===== config.mk =====
export PLATFORM = asap7
export DESIGN_NAME = alu_seq_ctrl
export DESIGN_NICKNAME = d
export VERILOG_FILES = /design/src/rtl/alu_seq_pkg.sv /design/src/rtl/alu_seq_ctrl.sv
export SDC_FILE = /design/constraint.sdc
export NUM_CORES = 1
export LEC_CHECK = 0
export ABC_CLOCK_PERIOD_IN_PS = 320
export BUFFER_PORTS_ARGS = -buffer_cell BUFx2_ASAP7_75t_R
export CORE_MARGIN = 1.5
export CORE_UTILIZATION = 55
export CORNER = BC
export DETAILED_ROUTE_END_ITERATION = 8
export GPL_ROUTABILITY_DRIVEN = 0
export PLACE_DENSITY = 0.87
export SKIP_CTS_REPAIR_TIMING = 1
export SYNTH_ARGS = -nofsm -noshare
export SYNTH_HDL_FRONTEND = slang
export SYNTH_SLANG_ARGS = --single-unit

===== constraint.sdc =====
# times in ps, capacitances in fF
create_clock -name clk -period 320 [get_ports clk]
set_input_delay 64 -clock clk [delete_from_list [all_inputs] [get_ports clk]]
set_output_delay 64 -clock clk [all_outputs]
set_load 2 [all_outputs]

===== src/rtl/alu_seq_pkg.sv =====
// Shared types and decode helper for the ALU sequencing controller.
package alu_seq_pkg;

   // Command opcodes as they arrive on cmd_op.
   typedef enum logic [1:0] {
      OP_ADD  = 2'b00,
      OP_ADDI = 2'b01,
      OP_BNE  = 2'b10,
      OP_SUB  = 2'b11
   } op_e;

   // ALU control encodings understood by the datapath ALU.
   localparam logic [2:0] ALU_ADD = 3'b000;
   localparam logic [2:0] ALU_SUB = 3'b001;

   // Controller phases for one command.
   typedef enum logic [2:0] {
      IDLE = 3'd0,
      READ = 3'd1,
      EXEC = 3'd2,
      WB   = 3'd3,
      RSP  = 3'd4
   } state_e;

   // Static datapath controls implied by an opcode.
   typedef struct packed {
      logic       alu_src;   // 1 = immediate feeds ALU operand B
      logic [2:0] alu_ctrl;
      logic       writes;    // op produces a register result
   } ctrl_t;

   // Decode table: opcode to operand select, ALU function and write intent.
   function automatic ctrl_t decode(input op_e op);
      ctrl_t c;
      c = '{alu_src: 1'b0, alu_ctrl: ALU_ADD, writes: 1'b0};
      case (op)
         OP_ADD:  c = '{alu_src: 1'b0, alu_ctrl: ALU_ADD, writes: 1'b1};
         OP_ADDI: c = '{alu_src: 1'b1, alu_ctrl: ALU_ADD, writes: 1'b1};
         OP_SUB:  c = '{alu_src: 1'b0, alu_ctrl: ALU_SUB, writes: 1'b1};
         OP_BNE:  c = '{alu_src: 1'b0, alu_ctrl: ALU_SUB, writes: 1'b0};
         default: c = '{alu_src: 1'b0, alu_ctrl: ALU_ADD, writes: 1'b0};
      endcase
      return c;
   endfunction

endpackage


===== src/rtl/alu_seq_ctrl.sv =====
// Multi-cycle controller sequencing regfile read, ALU execute and writeback
// for one command at a time, with a valid/ready command and response pair.
module alu_seq_ctrl
   import alu_seq_pkg::*;
#(
   parameter int DATA_WIDTH = 32,
   parameter int ADDR_WIDTH = 5,
   parameter int CNT_WIDTH  = 16
) (
   input  logic                  clk,
   input  logic                  rst_n,
   input  logic                  cmd_valid,
   output logic                  cmd_ready,
   input  logic [1:0]            cmd_op,
   input  logic [ADDR_WIDTH-1:0] cmd_rs1,
   input  logic [ADDR_WIDTH-1:0] cmd_rs2,
   input  logic [ADDR_WIDTH-1:0] cmd_rd,
   input  logic [DATA_WIDTH-1:0] cmd_imm,
   output logic [ADDR_WIDTH-1:0] rs1_addr,
   output logic [ADDR_WIDTH-1:0] rs2_addr,
   output logic [ADDR_WIDTH-1:0] rd_addr,
   output logic                  reg_we,
   output logic                  alu_src,
   output logic [2:0]            alu_ctrl,
   output logic [DATA_WIDTH-1:0] imm_op,
   input  logic                  alu_eq,
   output logic                  rsp_valid,
   input  logic                  rsp_ready,
   output logic                  rsp_taken,
   output logic [CNT_WIDTH-1:0]  retired
);

   state_e                r_state;
   state_e                w_next;
   logic                  r_live;     // first clock after reset release has passed
   op_e                   r_op;
   logic [ADDR_WIDTH-1:0] r_rs1;
   logic [ADDR_WIDTH-1:0] r_rs2;
   logic [ADDR_WIDTH-1:0] r_rd;
   logic [DATA_WIDTH-1:0] r_imm;
   logic                  r_eq;
   logic [CNT_WIDTH-1:0]  r_retired;
   logic                  w_accept;
   logic                  w_retire;
   ctrl_t                 w_ctrl;

   // Handshake qualifiers. cmd_ready stays low while in reset and until the
   // first clock afterwards, so an accept can never race reset release.
   assign cmd_ready = r_live && ((r_state == IDLE) || ((r_state == RSP) && rsp_ready));
   assign w_accept  = cmd_valid && cmd_ready;
   assign w_retire  = (r_state == RSP) && rsp_ready;

   // State register.
   // NOTE: clocked state uses non-blocking assignments so every register
   // samples pre-edge values regardless of block ordering.
   always_ff @(posedge clk or negedge rst_n) begin
      if (!rst_n) begin
         r_state <= IDLE;
         r_live  <= 1'b0;
      end else begin
         r_state <= w_next;
         r_live  <= 1'b1;
      end
   end

   // Next-state logic; RSP chains straight into READ on a back-to-back accept.
   // NOTE: w_next gets a default before the case so no path leaves it
   // unassigned, which would otherwise infer a latch.
   always_comb begin
      w_next = r_state;
      case (r_state)
         IDLE:    if (w_accept) w_next = READ;
         READ:    w_next = EXEC;
         EXEC:    w_next = WB;
         WB:      w_next = RSP;
         RSP:     if (rsp_ready) w_next = cmd_valid ? READ : IDLE;
         default: w_next = IDLE;
      endcase
   end

   // Command capture on the accept edge; fields hold until the next accept.
   always_ff @(posedge clk or negedge rst_n) begin
      if (!rst_n) begin
         r_op  <= OP_ADD;
         r_rs1 <= '0;
         r_rs2 <= '0;
         r_rd  <= '0;
         r_imm <= '0;
      end else if (w_accept) begin
         r_op  <= op_e'(cmd_op);
         r_rs1 <= cmd_rs1;
         r_rs2 <= cmd_rs2;
         r_rd  <= cmd_rd;
         r_imm <= cmd_imm;
      end
   end

   // ALU equality flag sampled at the end of EXEC for the branch decision.
   always_ff @(posedge clk or negedge rst_n) begin
      if (!rst_n) begin
         r_eq <= 1'b0;
      end else if (r_state == EXEC) begin
         r_eq <= alu_eq;
      end
   end

   // Retired-command counter; wraps naturally at all-ones.
   always_ff @(posedge clk or negedge rst_n) begin
      if (!rst_n) begin
         r_retired <= '0;
      end else if (w_retire) begin
         r_retired <= r_retired + CNT_WIDTH'(1);
      end
   end

   assign w_ctrl = decode(r_op);

   // Datapath controls come straight from the captured command.
   assign rs1_addr  = r_rs1;
   assign rs2_addr  = r_rs2;
   assign rd_addr   = r_rd;
   assign imm_op    = r_imm;
   assign alu_src   = w_ctrl.alu_src;
   assign alu_ctrl  = w_ctrl.alu_ctrl;

   // Writes to x0 are dropped here so the regfile never sees them.
   assign reg_we    = (r_state == WB) && w_ctrl.writes && (r_rd != '0);

   assign rsp_valid = (r_state == RSP);
   assign rsp_taken = (r_state == RSP) && (r_op == OP_BNE) && !r_eq;
   assign retired   = r_retired;

endmodule


===== asap7_excerpts/config.mk =====
# From asap7/config.mk (excerpt)
# The design's config.mk overrides what is set with ?=.
export DONT_USE_CELLS          = *x1p*_ASAP7* *xp*_ASAP7*
export DONT_USE_CELLS          += SDF* ICG*
export MIN_ROUTING_LAYER       ?= M2
export MIN_CLK_ROUTING_LAYER   ?= M4
export MAX_ROUTING_LAYER       ?= M7

===== asap7_excerpts/tech.lef =====
# From asap7/lef/asap7_tech_1x_201209.lef (excerpt)
LAYER M1
  TYPE ROUTING ;
  DIRECTION VERTICAL ;
  PITCH 0.036 ;
  WIDTH 0.018 ;
END M1
LAYER M2
  TYPE ROUTING ;
  DIRECTION HORIZONTAL ;
  WIDTH 0.018 ;
  PITCH 0.045 0.036 ;
END M2
LAYER M3
  TYPE ROUTING ;
  DIRECTION VERTICAL ;
  PITCH 0.036 ;
  WIDTH 0.018 ;
END M3
LAYER M4
  TYPE ROUTING ;
  DIRECTION HORIZONTAL ;
  PITCH 0.048 ;
  WIDTH 0.024 ;
END M4
LAYER M5
  TYPE ROUTING ;
  DIRECTION VERTICAL ;
  PITCH 0.048 ;
  WIDTH 0.024 ;
END M5
LAYER M6
  TYPE ROUTING ;
  DIRECTION HORIZONTAL ;
  PITCH 0.064 ;
  WIDTH 0.032 ;
END M6
LAYER M7
  TYPE ROUTING ;
  DIRECTION VERTICAL ;
  PITCH 0.064 ;
  WIDTH 0.032 ;
  TYPE ROUTING ;
  DIRECTION VERTICAL ;
END M7
# From asap7/lef/asap7sc7p5t_28_R_1x_220121a.lef (excerpt)
SITE asap7sc7p5t
  CLASS CORE ;
  SIZE 0.054 BY 0.270 ;
END asap7sc7p5t

===== asap7_excerpts/setRC.tcl =====
# From asap7/setRC.tcl (excerpt)
# kohm/um and fF/um, for estimates until the routed wires are extracted.
set_layer_rc -layer M2 -resistance 4.62311E-02 -capacitance 1.84542E-01
set_layer_rc -layer M3 -resistance 3.63251E-02 -capacitance 1.53955E-01
set_layer_rc -layer M4 -resistance 2.03083E-02 -capacitance 1.89434E-01
set_layer_rc -layer M5 -resistance 1.93005E-02 -capacitance 1.71593E-01
set_layer_rc -layer M6 -resistance 1.18619E-02 -capacitance 1.76146E-01
set_layer_rc -layer M7 -resistance 1.25311E-02 -capacitance 1.47030E-01
set_wire_rc -signal -resistance 3.23151E-02 -capacitance 1.73323E-01
set_wire_rc -clock -resistance 5.13971E-02 -capacitance 1.44549E-01

===== asap7_excerpts/cells.lib =====
/* Excerpt of the cell library that the flow read, with its values unchanged. It holds, for a
   selection of cell families, the type with the most total area after synthesis (run 1). It also
   covers part of the worst setup path after synthesis (run 1). Delay tables are given for some arcs
   of that path, cut to the rows and columns near its slews and loads. All files have the units and
   conditions of the first. Everything else is left out. */
/* asap7/lib/NLDM/asap7sc7p5t_AO_RVT_FF_nldm_211120.lib.gz */
library (asap7sc7p5t_AO_RVT_FF_nldm_211120) {
  delay_model : table_lookup;
  capacitive_load_unit (1,ff);
  leakage_power_unit : "1pW";
  time_unit : "1ps";
  voltage_unit : "1V";
  nom_temperature : 0;
  nom_voltage : 0.77;
  operating_conditions (PVT_0P77V_0C) {
    process : 1;
    temperature : 0;
    voltage : 0.77;
  }
  cell (AO21x1_ASAP7_75t_R) {
    area : 0.08748;
    leakage_power () {
      value : 82.0151;
    }
    pin (Y) {
      direction : output;
      function : "(A1 * A2) + (B)";
    }
    pin (A1) {
      direction : input;
      capacitance : 0.620008;
    }
    pin (A2) {
      direction : input;
      capacitance : 0.634173;
    }
    pin (B) {
      direction : input;
      capacitance : 0.634463;
    }
  }
}
/* asap7/lib/NLDM/asap7sc7p5t_INVBUF_RVT_FF_nldm_220122.lib.gz */
library (asap7sc7p5t_INVBUF_RVT_FF_nldm_211120) {
  cell (INVx1_ASAP7_75t_R) {
    area : 0.04374;
    leakage_power () {
      value : 32.6162;
    }
    pin (Y) {
      direction : output;
      function : "!A";
    }
    pin (A) {
      direction : input;
      capacitance : 0.683716;
    }
  }
}
/* asap7/lib/NLDM/asap7sc7p5t_SIMPLE_RVT_FF_nldm_211120.lib.gz */
library (asap7sc7p5t_SIMPLE_RVT_FF_nldm_250407) {
  lu_table_template (delay_template_7x7) {
    variable_1 : input_net_transition;
    variable_2 : total_output_net_capacitance;
  }
  cell (NOR2x1_ASAP7_75t_R) {
    area : 0.08748;
    cell_leakage_power : 45.8729;
    leakage_power () {
      value : 45.8729;
    }
    pin (Y) {
      direction : output;
      function : "(!A * !B)";
    }
    pin (A) {
      direction : input;
      capacitance : 1.08944;
    }
    pin (B) {
      direction : input;
      capacitance : 1.10419;
    }
  }
  cell (OR3x1_ASAP7_75t_R) {
    area : 0.08748;
    pin (Y) {
      direction : output;
      function : "(A) + (B) + (C)";
      timing () {
        related_pin : "C";
        timing_sense : positive_unate;
        timing_type : combinational;
        cell_fall (delay_template_7x7) {
          index_1 ("20, 40, 80");
          index_2 ("0.72, 1.44, 2.88");
          values ( \
            "22.3352, 24.8895, 29.1497", \
            "24.8863, 27.5249, 31.9081", \
            "28.8688, 31.6153, 36.1276" \
          );
        }
      }
    }
    pin (A) {
      direction : input;
      capacitance : 0.653695;
    }
    pin (B) {
      direction : input;
      capacitance : 0.613187;
    }
    pin (C) {
      direction : input;
      capacitance : 0.646268;
    }
  }
  cell (OR3x2_ASAP7_75t_R) {
    area : 0.10206;
    pin (Y) {
      direction : output;
      function : "(A) + (B) + (C)";
      timing () {
        related_pin : "A";
        timing_sense : positive_unate;
        timing_type : combinational;
        cell_fall (delay_template_7x7) {
          index_1 ("20, 40");
          index_2 ("1.44, 2.88, 5.76, 11.52");
          values ( \
            "26.8068, 29.7121, 34.4338, 42.3575", \
            "32.2855, 35.246, 39.9826, 47.9098" \
          );
        }
      }
    }
    pin (A) {
      direction : input;
      capacitance : 0.654571;
    }
    pin (B) {
      direction : input;
      capacitance : 0.613134;
    }
    pin (C) {
      direction : input;
      capacitance : 0.643408;
    }
  }
  cell (OR4x1_ASAP7_75t_R) {
    area : 0.10206;
    pin (Y) {
      direction : output;
      function : "(A) + (B) + (C) + (D)";
      timing () {
        related_pin : "D";
        timing_sense : positive_unate;
        timing_type : combinational;
        cell_fall (delay_template_7x7) {
          index_1 ("10, 20");
          index_2 ("0.72, 1.44, 2.88");
          values ( \
            "26.2724, 29.148, 33.85", \
            "27.7786, 30.6621, 35.3639" \
          );
        }
      }
    }
    pin (A) {
      direction : input;
      capacitance : 0.65693;
    }
    pin (B) {
      direction : input;
      capacitance : 0.613645;
    }
    pin (C) {
      direction : input;
      capacitance : 0.612334;
    }
    pin (D) {
      direction : input;
      capacitance : 0.630443;
    }
  }
  cell (OR5x1_ASAP7_75t_R) {
    area : 0.11664;
    pin (Y) {
      direction : output;
      function : "(A) + (B) + (C) + (D) + (E)";
      timing () {
        related_pin : "D";
        timing_sense : positive_unate;
        timing_type : combinational;
        cell_fall (delay_template_7x7) {
          index_1 ("5, 10");
          index_2 ("2.88, 5.76, 11.52");
          values ( \
            "39.3472, 47.8413, 62.5728", \
            "40.2692, 48.7728, 63.4906" \
          );
        }
      }
    }
    pin (A) {
      direction : input;
      capacitance : 0.56734;
    }
    pin (B) {
      direction : input;
      capacitance : 0.522478;
    }
    pin (C) {
      direction : input;
      capacitance : 0.520474;
    }
    pin (D) {
      direction : input;
      capacitance : 0.52088;
    }
    pin (E) {
      direction : input;
      capacitance : 0.561649;
    }
  }
  cell (XNOR2x2_ASAP7_75t_R) {
    area : 0.16038;
    pin (Y) {
      direction : output;
      function : "(A * B) + (!A * !B)";
      timing () {
        related_pin : "B";
        timing_sense : non_unate;
        timing_type : combinational;
        cell_rise (delay_template_7x7) {
          index_1 ("5, 10, 20");
          index_2 ("1.44, 2.88");
          values ( \
            "20.2804, 22.5535", \
            "21.748, 24.0141", \
            "24.3823, 26.647" \
          );
        }
      }
    }
    pin (A) {
      direction : input;
      capacitance : 1.08224;
    }
    pin (B) {
      direction : input;
      capacitance : 1.01434;
    }
  }
}
/* asap7/lib/NLDM/asap7sc7p5t_SEQ_RVT_FF_nldm_220123.lib */
library (asap7sc7p5t_SEQ_RVT_FF_nldm_220123) {
  lu_table_template (delay_template_7x7) {
    variable_1 : input_net_transition;
    variable_2 : total_output_net_capacitance;
  }
  cell (DFFASRHQNx1_ASAP7_75t_R) {
    area : 0.37908;
    leakage_power () {
      value : 190.671;
    }
    pin (QN) {
      direction : output;
      function : "IQN";
      timing () {
        related_pin : "CLK";
        timing_sense : non_unate;
        timing_type : rising_edge;
        cell_fall (delay_template_7x7) {
          index_1 ("5, 10");
          index_2 ("2.88, 5.76");
          values ( \
            "46.7566, 56.3899", \
            "48.2945, 57.9249" \
          );
        }
      }
    }
    pin (CLK) {
      direction : input;
      capacitance : 0.503152;
    }
    pin (D) {
      direction : input;
      capacitance : 0.623429;
    }
    pin (RESETN) {
      direction : input;
      capacitance : 0.802909;
    }
    pin (SETN) {
      direction : input;
      capacitance : 1.16446;
    }
    ff (IQN,IQNN) {
      clear : "!SETN";
      clocked_on : "CLK";
      next_state : "!D";
      preset : "!RESETN";
    }
  }
}

# Yosys cells after proc, flatten, opt, wreduce, memory -nomap -nowiden
# Cells that the tools add are included.
# word_totals
ff_bits	70
latch_bits	0
ramBits	0
mem_bits_ro	0
inputBits	54
out_inout_bits	71
word_cells	37
n_memories	0
# classes
n_addsub	1
n_mul	0
div_mod_pow	0
order_cmp	0
eq_ne	9
shifts	0
muxes	5
bitwise_logic	0
reduce_logical	13
# op_table
operator	n
$pmux 5 s4	1
$add 16x1->16 const B	1
$pmux 3 s5	1
$logic_and 1x1->1	7
$eq 3x2->1 const B	2
$mux 3	2
$reduce_bool 5->1	1
$eq 2x2->1 const B	2
$eq 3x1->1 const B	1
$eq 3x3->1 const B	1
$logic_not 3->1	1
$eq 2x1->1 const B	1
$logic_not 2->1	1
$ne 2x1->1 const B	1
$ne 2x2->1 const B	1
$reduce_and 2->1	1
$logic_not 1->1	1
$logic_or 1x1->1	1
$mux 1	1

# Longest topological paths before layout
# Gate-level depths: netlist (run 1).
# logic_depth
depth_word	7
ltp_mapped	6
ltp_nobuf	5

# Worst setup path after synthesis (run 1)
# Ideal clock, no wire load.
# synth_path
path_kind	reg2reg
startpoint	register r_retired[4], in the netlist retired[4]
endpoint	register r_retired[15], in the netlist retired[15]
t_arrival_ps	194.9
required_ps	305.3
slack_ps	110.4
stages_incl_launch_ff	6
n_path_buf	0
path_cell_list	DFFASRHQNx1 -> OR3x2 -> OR4x1 -> OR5x1 -> OR3x1 -> XNOR2x2
# synth_via
elab_chain_len	1
# synth_lines
element	line	source
start, declared	alu_seq_ctrl.sv:42	logic [CNT_WIDTH-1:0] r_retired;
start signal, assigned	alu_seq_ctrl.sv:112	r_retired <= r_retired + CNT_WIDTH'(1);
$add 16x1->16	alu_seq_ctrl.sv:112	
# Every way passes these cells.
# A chain may end at the register's enable or synchronous reset.

# Final worst setup path (run 1)
# layout_path
startpoint	register r_state[1]
endpoint	output rsp_taken
# layout_via
elab_chain_len	3
# layout_lines
element	line	source
start, declared	alu_seq_ctrl.sv:33	state_e r_state;
start signal, assigned	alu_seq_ctrl.sv:61	r_state <= w_next;
$eq 3x3->1	alu_seq_ctrl.sv:130	assign rsp_taken = (r_state == RSP) && (r_op == OP_BNE) && !r_eq;
$logic_and 1x1->1 (2 in series)	alu_seq_ctrl.sv:130	
end, declared	alu_seq_ctrl.sv:29	output logic rsp_taken,
# Every way passes these cells.

# The excerpt's cells in the synthesized netlist (run 1)
# synth_cell_usage
cell_type	n	total_area_um2
DFFASRHQNx1	70	26.536
NOR2x1	53	4.636
AO21x1	52	4.549
INVx1	71	3.106
XNOR2x2	12	1.925
OR3x1	9	0.787
OR4x1	5	0.510
OR5x1	2	0.233
OR3x2	1	0.102
types not in the excerpt (15)	36	3.295
total	311	45.679

# Cell delays on the worst setup path before layout (run 1)
# Ideal clock, no wire load.
# synth_path_start
path_kind	reg2reg
launch_clock_arrival_ps	0.0
# synth_path_arcs
cell_type	arc	edges	input_transition_ps	load_fF	arc_delay_ps
DFFASRHQNx1	CLK -> QN	rise -> fall	0.0	3.08	45.9
OR3x2	A -> Y	fall -> fall	27.8	3.73	33.3
OR4x1	D -> Y	fall -> fall	16.3	0.52	26.4
OR5x1	D -> Y	fall -> fall	9.3	4.40	44.6
OR3x1	C -> Y	fall -> fall	30.0	0.92	24.3
XNOR2x2	B -> Y	fall -> rise	9.8	0.62	20.4
# synth_path_end
t_arrival_ps	194.9
required_ps	305.3
slack_ps	110.4

==> results.json, run 1 <==
{
  "portBuffers": 122,
  "wirelength_m2_um": 317,
  "setup_violations": 0,
  "dr.pass1.iters": 3,
  "fillCellCount": 415,
  "die-area_um2": 147,
  "clk_latency_ps": 46,
  "fmax_ghz": 3.62,
  "synthDistinctLibCells": 24,
  "path_max_fanout": 7,
  "finalHoldViolCount": 0,
  "hold_path_depth": 2,
  "hp-class": "in -> reg",
  "hp-start": "rsp_ready",
  "grt_max_degree": 41,
  "cts_buffer_depth": 2,
  "drcViolationCount": 0,
  "critical_path.startpoint_type": "flop",
  "synth_top_flop_cell": "DFFASRHQNx1",
  "cp.arrival_ps": 212,
  "slew_headroom": 0.571,
  "synthCells": 311,
  "die_x_um": 12.1,
  "fin_nets": 559,
  "ys_seq_area_frac": 0.581,
  "setup.worst_path.start": "r_state[1]",
  "die_h_um": 12.1,
  "power.switching_uw": 566,
  "numCtsBuffers": 9,
  "finalSetupTns_ps": 0,
  "period_share": 0.863,
  "htreeDepth": 3,
  "p_int_uw": 946,
  "route.m3.wl_um": 412,
  "routed_wl_um": 938,
  "synth_top_cells_by_count": "INVx1, DFFASRHQNx1, NOR2x1",
  "p_leak_nw": 26.1,
  "synth_area_um2": 45.7,
  "ios": 125,
  "crit_type": "reg -> out",
  "comb_power_share": 0.443,
  "grt.overflow.total": 0,
  "p_seq_frac": 0.429,
  "cp-end-kind": "output pin",
  "vias": 3273,
  "final_layout_size_suffix_gt1_frac": 0.322,
  "rows": 33,
  "root_buffer": "BUFx2",
  "rr_worst_depth": 5,
  "tightest_slew_ps": 137,
  "initial_core_util": 0.565,
  "vdd_drop_max_mv": 5.56,
  "yosysTopAreaCellShare": 0.581,
  "core_um2": 80.8,
  "place_hpwl_um": 754,
  "cp_data_required_time_ps": 256,
  "grt_pass1_vias": 3150,
  "min_to": "r_state[2]",
  "design_area_um2": 60.6,
  "syn_area_per_cell_um2": 0.147,
  "power_density_nw_per_um2": 25000,
  "ant_nets": 0,
  "yosys.area.top_type": "DFFASRHQNx1",
  "synth-warning-count": 1,
  "synth.most_common_cell": "INVx1",
  "pwr-share-clk": 0.128,
  "fin_worst_skew_ps": 4.31,
  "pre_cts_slack_ps": 91.2,
  "switching_share": 0.374,
  "ys_ff_latch": 70,
  "timing.final.max_slew_violations": 0,
  "finalCriticalPeriod_ps": 276,
  "detailed_place.area_um2": 59.2,
  "areaGrowthSynthToFinish_pct": 32.6,
  "dr_wl_m4_um": 135,
  "r2r-start": "retired[5]",
  "setup_ws_ps": 43.7,
  "synth.area.top_cells": "DFFASRHQNx1, NOR2x1, AO21x1",
  "reg2reg_to": "retired[15]",
  "antenna_cells": 0,
  "cts_tree": "built",
  "synthArstFlopShare": 1.00,
  "cts.sinks": 70,
  "outcome": "finished clean",
  "grt_use_total": 0.0798,
  "drt_iter0_drc": 100,
  "post_drt_wl_per_cell_um": 1.63,
  "r2r_slack_ps": 98,
  "path_clk_slew_ps": 26,
  "grt_setup_unrepaired": "false",
  "grt_pass1_wl_um": 1510,
  "drv_cap": 0,
  "vias_per_cell": 5.68
}
-- layer usage --
metal / global-route usage / part of all wire / vias up
M1: - / - / 1257
M2: 0.160 / 0.34 / 1685
M3: 0.146 / 0.44 / 254
M4: 0.0492 / 0.14 / 77
M5: 0.0418 / 0.077 / 0
M6: 0 / 0 / 0
M7: 0 / 0 / -
-- worst max-delay path, stage by stage, from the launching register on --
cell         delay [ps]
DFFASRHQNx1          56
INVx1                16
OR3x1                37
INVx1                18
AND4x1               23
BUFx2                16
-- cell usage in the layout (no fill, tap or decap), types with 4 or more instances in the layout --
master,n
OR3x1,9
TIEHIx1,71
NOR2x1,53
BUFx6f,4
AND2x2,6
AO21x1,52
INVx1,71
BUFx2,131
DFFASRHQNx1,70
OR4x1,5
XNOR2x2,12
-- state kept, by name, summed over array words and instances (netlist names) --
| signal | cells |
|---|---|
| imm_op | 32 |
| retired | 16 |
| rd_addr | 5 |
| rs1_addr | 5 |
| rs2_addr | 5 |
| r_state | 3 |
| r_op | 2 |
| r_eq | 1 |
| r_live | 1 |
-- power groups by stage --
stage	logic (mW)	clock network [mW]	registers [mW]
after detailed placement	0.673	0	0.656
after CTS	0.675	0.197	0.647
final	0.670	0.194	0.648
after global routing	0.704	0.210	0.658
after global placement	0.663	0	0.655
after floorplan	0.462	0	0.642
-- stage by stage --
step            util  std cells  hold WS [ps]  total power [mW]
2_1_floorplan      -        382          47.1              1.10
3_3_place_gp   0.732        560          45.6              1.32
3_5_place_dp   0.732        560          48.1              1.33
4_1_cts        0.749        576          24.2              1.52
5_1_grt        0.749        576          20.6              1.57
6_report       0.749        576          25.0              1.51
-- cell type report --
type | count | area [µm²] | share of cell area
clock buffers | 11 | 1.01 | 0.0166
clock inverters | 5 | 0.394 | 0.00650
inverters | 71 | 3.11 | 0.0513
multi-input cells | 154 | 14.9 | 0.246
flip-flops and latches | 70 | 26.5 | 0.438
well taps | 66 | 1.92 | 0.0318
tie cells | 73 | 3.19 | 0.0527
repair buffers | 126 | 9.48 | 0.157
-- cells by family (layout without fill, tap and decap cells) --
kind of cell    Yosys count  after routing  synth area share
flops                    70             70             0.581
compound gates           57             57             0.113
buf+inv                  85            213            0.0906
simple gates             83             83             0.164
other cells               2             73           0.00192
xor+xnor                 14             14            0.0495
-- worst max-delay path by stage --
stage                        endpoint  slack (ps)  depth (start not counted)
after floorplan           retired[15]         110                          5
after global placement     retired[9]          92                          6
after detailed placement   retired[9]          91                          6
after CTS                   rsp_taken          44                          5
after global routing        rsp_taken          37                          5
final                       rsp_taken          44                          5
No activity file was read; power rests on OpenSTA's default activity.
==> inputs of run 2 (changes only) <==
--- a/config.mk
+++ b/config.mk
@@ -7,12 +7,13 @@
 export LEC_CHECK = 0
 export ABC_CLOCK_PERIOD_IN_PS = 320
 export BUFFER_PORTS_ARGS = -buffer_cell BUFx2_ASAP7_75t_R
+export CORE_ASPECT_RATIO = 0.7
 export CORE_MARGIN = 1.5
-export CORE_UTILIZATION = 55
+export CORE_UTILIZATION = 30
 export CORNER = BC
 export DETAILED_ROUTE_END_ITERATION = 8
 export GPL_ROUTABILITY_DRIVEN = 0
-export PLACE_DENSITY = 0.87
+export GPL_TIMING_DRIVEN = 0
 export SKIP_CTS_REPAIR_TIMING = 1
 export SYNTH_ARGS = -nofsm -noshare
 export SYNTH_HDL_FRONTEND = slang
==> run 2 against run 1 <==
Compared with the run above: non-clock buffer count rose by 10; fmax is 1.9% higher; wire length up 18%; critical path depth is the same; total power rose by 3.4%; clock-buffer cell count up 3; worst hold slack better by 4.0 ps; die area increased by 61%; critical path type unchanged; critical endpoint unchanged.
==> results.json, run 2 (same netlist as run 1, synthesis figures left out) <==
{
  "outcome": "finished clean",
  "finalSetupTns_ps": 0,
  "finalHoldViolCount": 0,
  "period_share": 0.847,
  "wirelength_m2_um": 419,
  "dr_wl_m4_um": 151,
  "worst-path-buf-inv": 3,
  "largest_reg_flops": 32,
  "vias": 3316,
  "dr.pass1.iters": 2,
  "grt_pass1_wl_um": 1720,
  "rows": 37,
  "drv_cap": 0,
  "grt.overflow.total": 0,
  "grt_use_total": 0.0577,
  "cp_data_required_time_ps": 256,
  "hp-class": "in -> reg",
  "areaGrowthSynthToFinish_pct": 34.7,
  "tightest_slew_ps": 248,
  "p_leak_nw": 26.8,
  "grt_pass1_vias": 3267,
  "initial_core_util": 0.311,
  "grt_setup_unrepaired": "false",
  "path_clk_slew_ps": 16,
  "crit_chain": "INVx1 -> OR3x1 -> INVx1 -> AND4x1 -> BUFx2",
  "drt_iter0_drc": 43,
  "die-area_um2": 236,
  "post_drt_wl_per_cell_um": 1.86,
  "cp.arrival_ps": 207,
  "path_max_fanout": 7,
  "grt_max_degree": 71,
  "route.m3.wl_um": 475,
  "fin_worst_skew_ps": 2.46,
  "htreeDepth": 3,
  "cts_buffer_depth": 2,
  "power_density_nw_per_um2": 25400,
  "numCtsBuffers": 9,
  "finalCriticalPeriod_ps": 271,
  "cts.sinks": 70,
  "critical_path.startpoint_type": "flop",
  "crit_type": "reg -> out",
  "ant_nets": 0,
  "setup_violations": 0,
  "antenna_cells": 0,
  "die_x_um": 17.7,
  "root_buffer": "BUFx4",
  "fin_nets": 569,
  "path_common_cell": "INVx1",
  "ios": 125,
  "place_hpwl_um": 857,
  "vdd_drop_max_mv": 4.48,
  "hold_slack_ps": 28.9,
  "core_um2": 147,
  "clk_latency_ps": 45,
  "routed_wl_um": 1100,
  "fmax_ghz": 3.69,
  "die_h_um": 13.3,
  "cp-end-kind": "output pin",
  "crit_family": "simple AND/OR/NAND/NOR gates",
  "timing.final.max_slew_violations": 0,
  "layout_common_cells": "BUFx2, INVx1, TIEHIx1",
  "portBuffers": 122,
  "final_common_cell": "BUFx2",
  "cts_tree": "built",
  "drcViolationCount": 0,
  "vias_per_cell": 5.60,
  "slew_headroom": 0.224,
  "final_layout_size_suffix_gt1_frac": 0.332,
  "critPathMaxStageDelay_ps": 53,
  "cp_slowest_cell": "DFFASRHQNx1"
}
run 2: changes by cell type in the layout (fill, tap and decap cells not counted), sizes merged:
cell,delta
INV,-5
BUF,+13
run 2: cell type report:
cell class | instances | area [µm²]
fill | 758 | 85.2
sequential | 70 | 26.5
multi-input combinational | 154 | 14.9
timing repair buffer | 122 | 8.89
tie | 73 | 3.19
inverter | 71 | 3.11
tap | 74 | 2.16
clock buffer | 14 | 1.71
buffer | 14 | 1.04
run 2: power by group:
group / total [mW] / internal, mW / leakage (nW) / switching, mW
Sequential: 0.650 / 0.527 / 8.13 / 0.123
Clock: 0.238 / 0.131 / 1.38 / 0.107
Combinational: 0.676 / 0.351 / 17.3 / 0.324
Total: 1.56 / 1.01 / 26.8 / 0.554
run 2: metrics by stage:
step                      setup slack (ps)  power [mW]  std cells  utilization  area [µm²]
after floorplan                        110        1.10        382            -        48.8
after global placement                83.9        1.33        578        0.408        59.8
after detailed placement              84.2        1.34        578        0.408        59.8
after CTS                             46.6        1.58        592        0.419        61.5
after global routing                  37.4        1.63        592        0.419        61.5
final                                 48.9        1.56        592        0.419        61.5
run 2: path summary, 6_finish.rpt:
check / startpoint / endpoint / slack [ps] / cells after the start
worst max-delay path: r_state[1] / rsp_taken / 49 / 5
worst min-delay path: cmd_imm[17] / imm_op[17] / 29 / 2
worst max register to register: retired[4] / retired[15] / 97 / 5
worst min register to register: retired[13] / retired[13] / 47 / 2
max in group asynchronous: rst_n / retired[14] / 207 / 1
min in group asynchronous: rst_n / imm_op[23] / 56 / 1
run 2: per-layer routing:
layer  share of wire  vias to the layer above  global-route usage
M6                 0                        0                   0
M4              0.14                       75              0.0454
M5             0.052                        2              0.0206
M3              0.43                      209               0.102
M7                 0                        -                   0
M2              0.38                     1755               0.118
M1                 -                     1275                   -
==> inputs of run 3 (changes only) <==
--- a/config.mk
+++ b/config.mk
@@ -5,7 +5,8 @@
 export SDC_FILE = /design/constraint.sdc
 export NUM_CORES = 1
 export LEC_CHECK = 0
-export ABC_CLOCK_PERIOD_IN_PS = 320
+export ABC_AREA = 1
+export ABC_CLOCK_PERIOD_IN_PS = 240
 export BUFFER_PORTS_ARGS = -buffer_cell BUFx2_ASAP7_75t_R
 export CORE_ASPECT_RATIO = 0.7
 export CORE_MARGIN = 1.5
==> constraint.sdc (replaced) <==
# times in ps, capacitances in fF
create_clock -name clk -period 240 [get_ports clk]
set_input_delay 48 -clock clk [delete_from_list [all_inputs] [get_ports clk]]
set_output_delay 48 -clock clk [all_outputs]
set_load 2 [all_outputs]
==> run 3 against run 2 <==
Compared with the run above: sequential power up 27%; wire length grew 2.4%; sequential share of layout area down 2.1 points; via count is 2.2% higher; register-to-register slack worse by 68 ps; combinational power is 37% higher; clock skew increased by 0.32 ps; clock-buffer cell count stayed put; non-clock buffer count rose by 3; core utilization down 0.14 points.
==> results.json, run 3 <==
{
  "rows": 38,
  "largest_reg_flops": 32,
  "synth_area_um2": 48.1,
  "synth_top_cells_by_count": "INVx1, DFFASRHQNx1, NAND2x1",
  "final_util": 0.418,
  "post_drt_wl_per_cell_um": 1.84,
  "p_leak_nw": 33.1,
  "p_int_mw": 1.36,
  "finalHoldViolCount": 0,
  "critical_path.startpoint_type": "flop",
  "setup_violations": 0,
  "ys_seq_area_frac": 0.552,
  "yosysTopAreaCellShare": 0.552,
  "grt_pass1_wl_um": 1740,
  "power_density_nw_per_um2": 32300,
  "crit_family": "flip-flops",
  "cp.arrival_ps": 190,
  "layout_common_cells": "BUFx2, INVx1, TIEHIx1",
  "synth.most_common_cell": "INVx1",
  "grt_pass1_vias": 3370,
  "fillCellCount": 821,
  "timing.final.max_slew_violations": 0,
  "areaGrowthSynthToFinish_pct": 34.4,
  "vias": 3388,
  "hp-class": "in -> reg",
  "detailed_place.area_um2": 62.3,
  "clk_latency_ps": 47,
  "htreeDepth": 3,
  "worst-path-stages": 5,
  "switching_share": 0.348,
  "slew_headroom": 0.259,
  "synthArstFlopShare": 1.00,
  "final_layout_size_suffix_gt1_frac": 0.428,
  "synthDistinctLibCells": 26,
  "p_seq_frac": 0.395,
  "die_h_um": 13.6,
  "finalSetupTns_ps": 0,
  "drt_iter0_drc": 66,
  "ios": 125,
  "routed_wl_um": 1130,
  "worst-path-buf-inv": 2,
  "grt_max_degree": 71,
  "yosys.area.top_type": "DFFASRHQNx1",
  "grt_use_total": 0.0566,
  "die-area_um2": 246,
  "design_area_um2": 64.6,
  "synth_top_flop_cell": "DFFASRHQNx1",
  "root_buffer": "BUFx4",
  "crit_chain": "NAND2x2 -> BUFx6f -> NOR2x2 -> AND4x1 -> BUFx3",
  "final_common_cell": "BUFx2",
  "pwr-share-clk": 0.161,
  "die_x_um": 18.1,
  "rr_worst_depth": 8,
  "place_hpwl_um": 864,
  "ant_nets": 0,
  "grt_setup_unrepaired": "true",
  "ys_ff_latch": 70,
  "core_um2": 155,
  "period_share": 0.993,
  "setup_ws_ps": 1.64,
  "fmax_ghz": 4.20,
  "cp-end-kind": "output pin",
  "dr.pass1.iters": 2,
  "drv_cap": 0,
  "grt.overflow.total": 0,
  "tightest_slew_ps": 237,
  "synth.area.top_cells": "DFFASRHQNx1, OA21x2, NAND2x1",
  "finalCriticalPeriod_ps": 238,
  "power.switching_uw": 727,
  "path_max_fanout": 5,
  "antenna_cells": 0,
  "cts_buffer_depth": 2,
  "portBuffers": 122,
  "cts.sinks": 70,
  "fin_nets": 587,
  "crit_type": "reg -> out",
  "cp_slowest_cell": "DFFASRHQNx1",
  "pre_cts_slack_ps": 6.65,
  "path_clk_slew_ps": 17,
  "hold_path_depth": 2,
  "drcViolationCount": 0,
  "syn_area_per_cell_um2": 0.148,
  "synthCells": 326,
  "cp_data_required_time_ps": 192,
  "vias_per_cell": 5.52,
  "initial_core_util": 0.311,
  "fin_worst_skew_ps": 2.78,
  "critPathMaxStageDelay_ps": 58,
  "vdd_drop_max_mv": 7.18,
  "outcome": "finished clean",
  "numCtsBuffers": 9,
  "cts_tree": "built",
  "synth-warning-count": 1,
  "comb_power_share": 0.444
}
## run 3: cell type report
cell class / instances / area, µm² / area share
Tap cell: 76 / 2.22 / 0.0343
Multi-Input combinational cell: 167 / 17.1 / 0.264
Clock inverter: 2 / 0.146 / 0.00226
Timing Repair Buffer: 126 / 9.35 / 0.145
Inverter: 73 / 3.19 / 0.0494
Buffer: 13 / 1.15 / 0.0178
Clock buffer: 14 / 1.75 / 0.0271
Tie cell: 73 / 3.19 / 0.0494
Sequential cell: 70 / 26.5 / 0.411
## run 3: worst paths after layout
path	startpoint	endpoint	slack (ps)
hold reg to reg	retired[7]	retired[7]	46
min in group asynchronous	rst_n	imm_op[13]	50
hold / removal	alu_eq	r_eq	13
setup / recovery	r_state[0]	rsp_taken	2
setup reg to reg	r_state[0]	retired[15]	29
max in group asynchronous	rst_n	retired[5]	146
## run 3: power groups by stage
stage                     clock, mW  combinational [mW]  sequential [mW]
after floorplan                   0               0.636            0.826
final                         0.337               0.928            0.825
after CTS                     0.346               0.909            0.833
after detailed placement          0               0.906            0.844
after global placement            0               0.899            0.840
after global routing          0.360               0.980            0.838
## run 3: cell families (layout without fill, tap and decap cells)
| logic type | after synthesis | count (layout) | synth area share |
|---|---|---|---|
| compound gates | 61 | 61 | 0.130 |
| simple gates | 95 | 95 | 0.187 |
| other cells | 2 | 73 | 0.00182 |
| flops | 70 | 70 | 0.552 |
| xor+xnor | 11 | 11 | 0.0367 |
| buf+inv | 87 | 228 | 0.0922 |
## run 3: layer usage
layer | global-route usage | vias to the layer above | wire length, µm
M1 | - | 1314 | -
M2 | 0.129 | 1803 | 463
M3 | 0.0989 | 207 | 472
M4 | 0.0307 | 64 | 133
M5 | 0.0226 | 0 | 60
M6 | 0 | 0 | 0
M7 | 0 | - | 0
## run 3: worst reg2reg max path, delay by kind of cell, from the launching register on
family / cells / stage delay, ps
simple gates: 6 / 109
flops: 1 / 58
compound gates: 1 / 9
buf+inv: 1 / 22
## run 3: per-stage QoR
step,cells,hold slack (ps),power (mW)
after floorplan,397,31.1,1.46
after global placement,595,45.5,1.74
after detailed placement,595,46.8,1.75
after CTS,611,11.0,2.09
after global routing,614,8.83,2.18
final,614,12.9,2.09
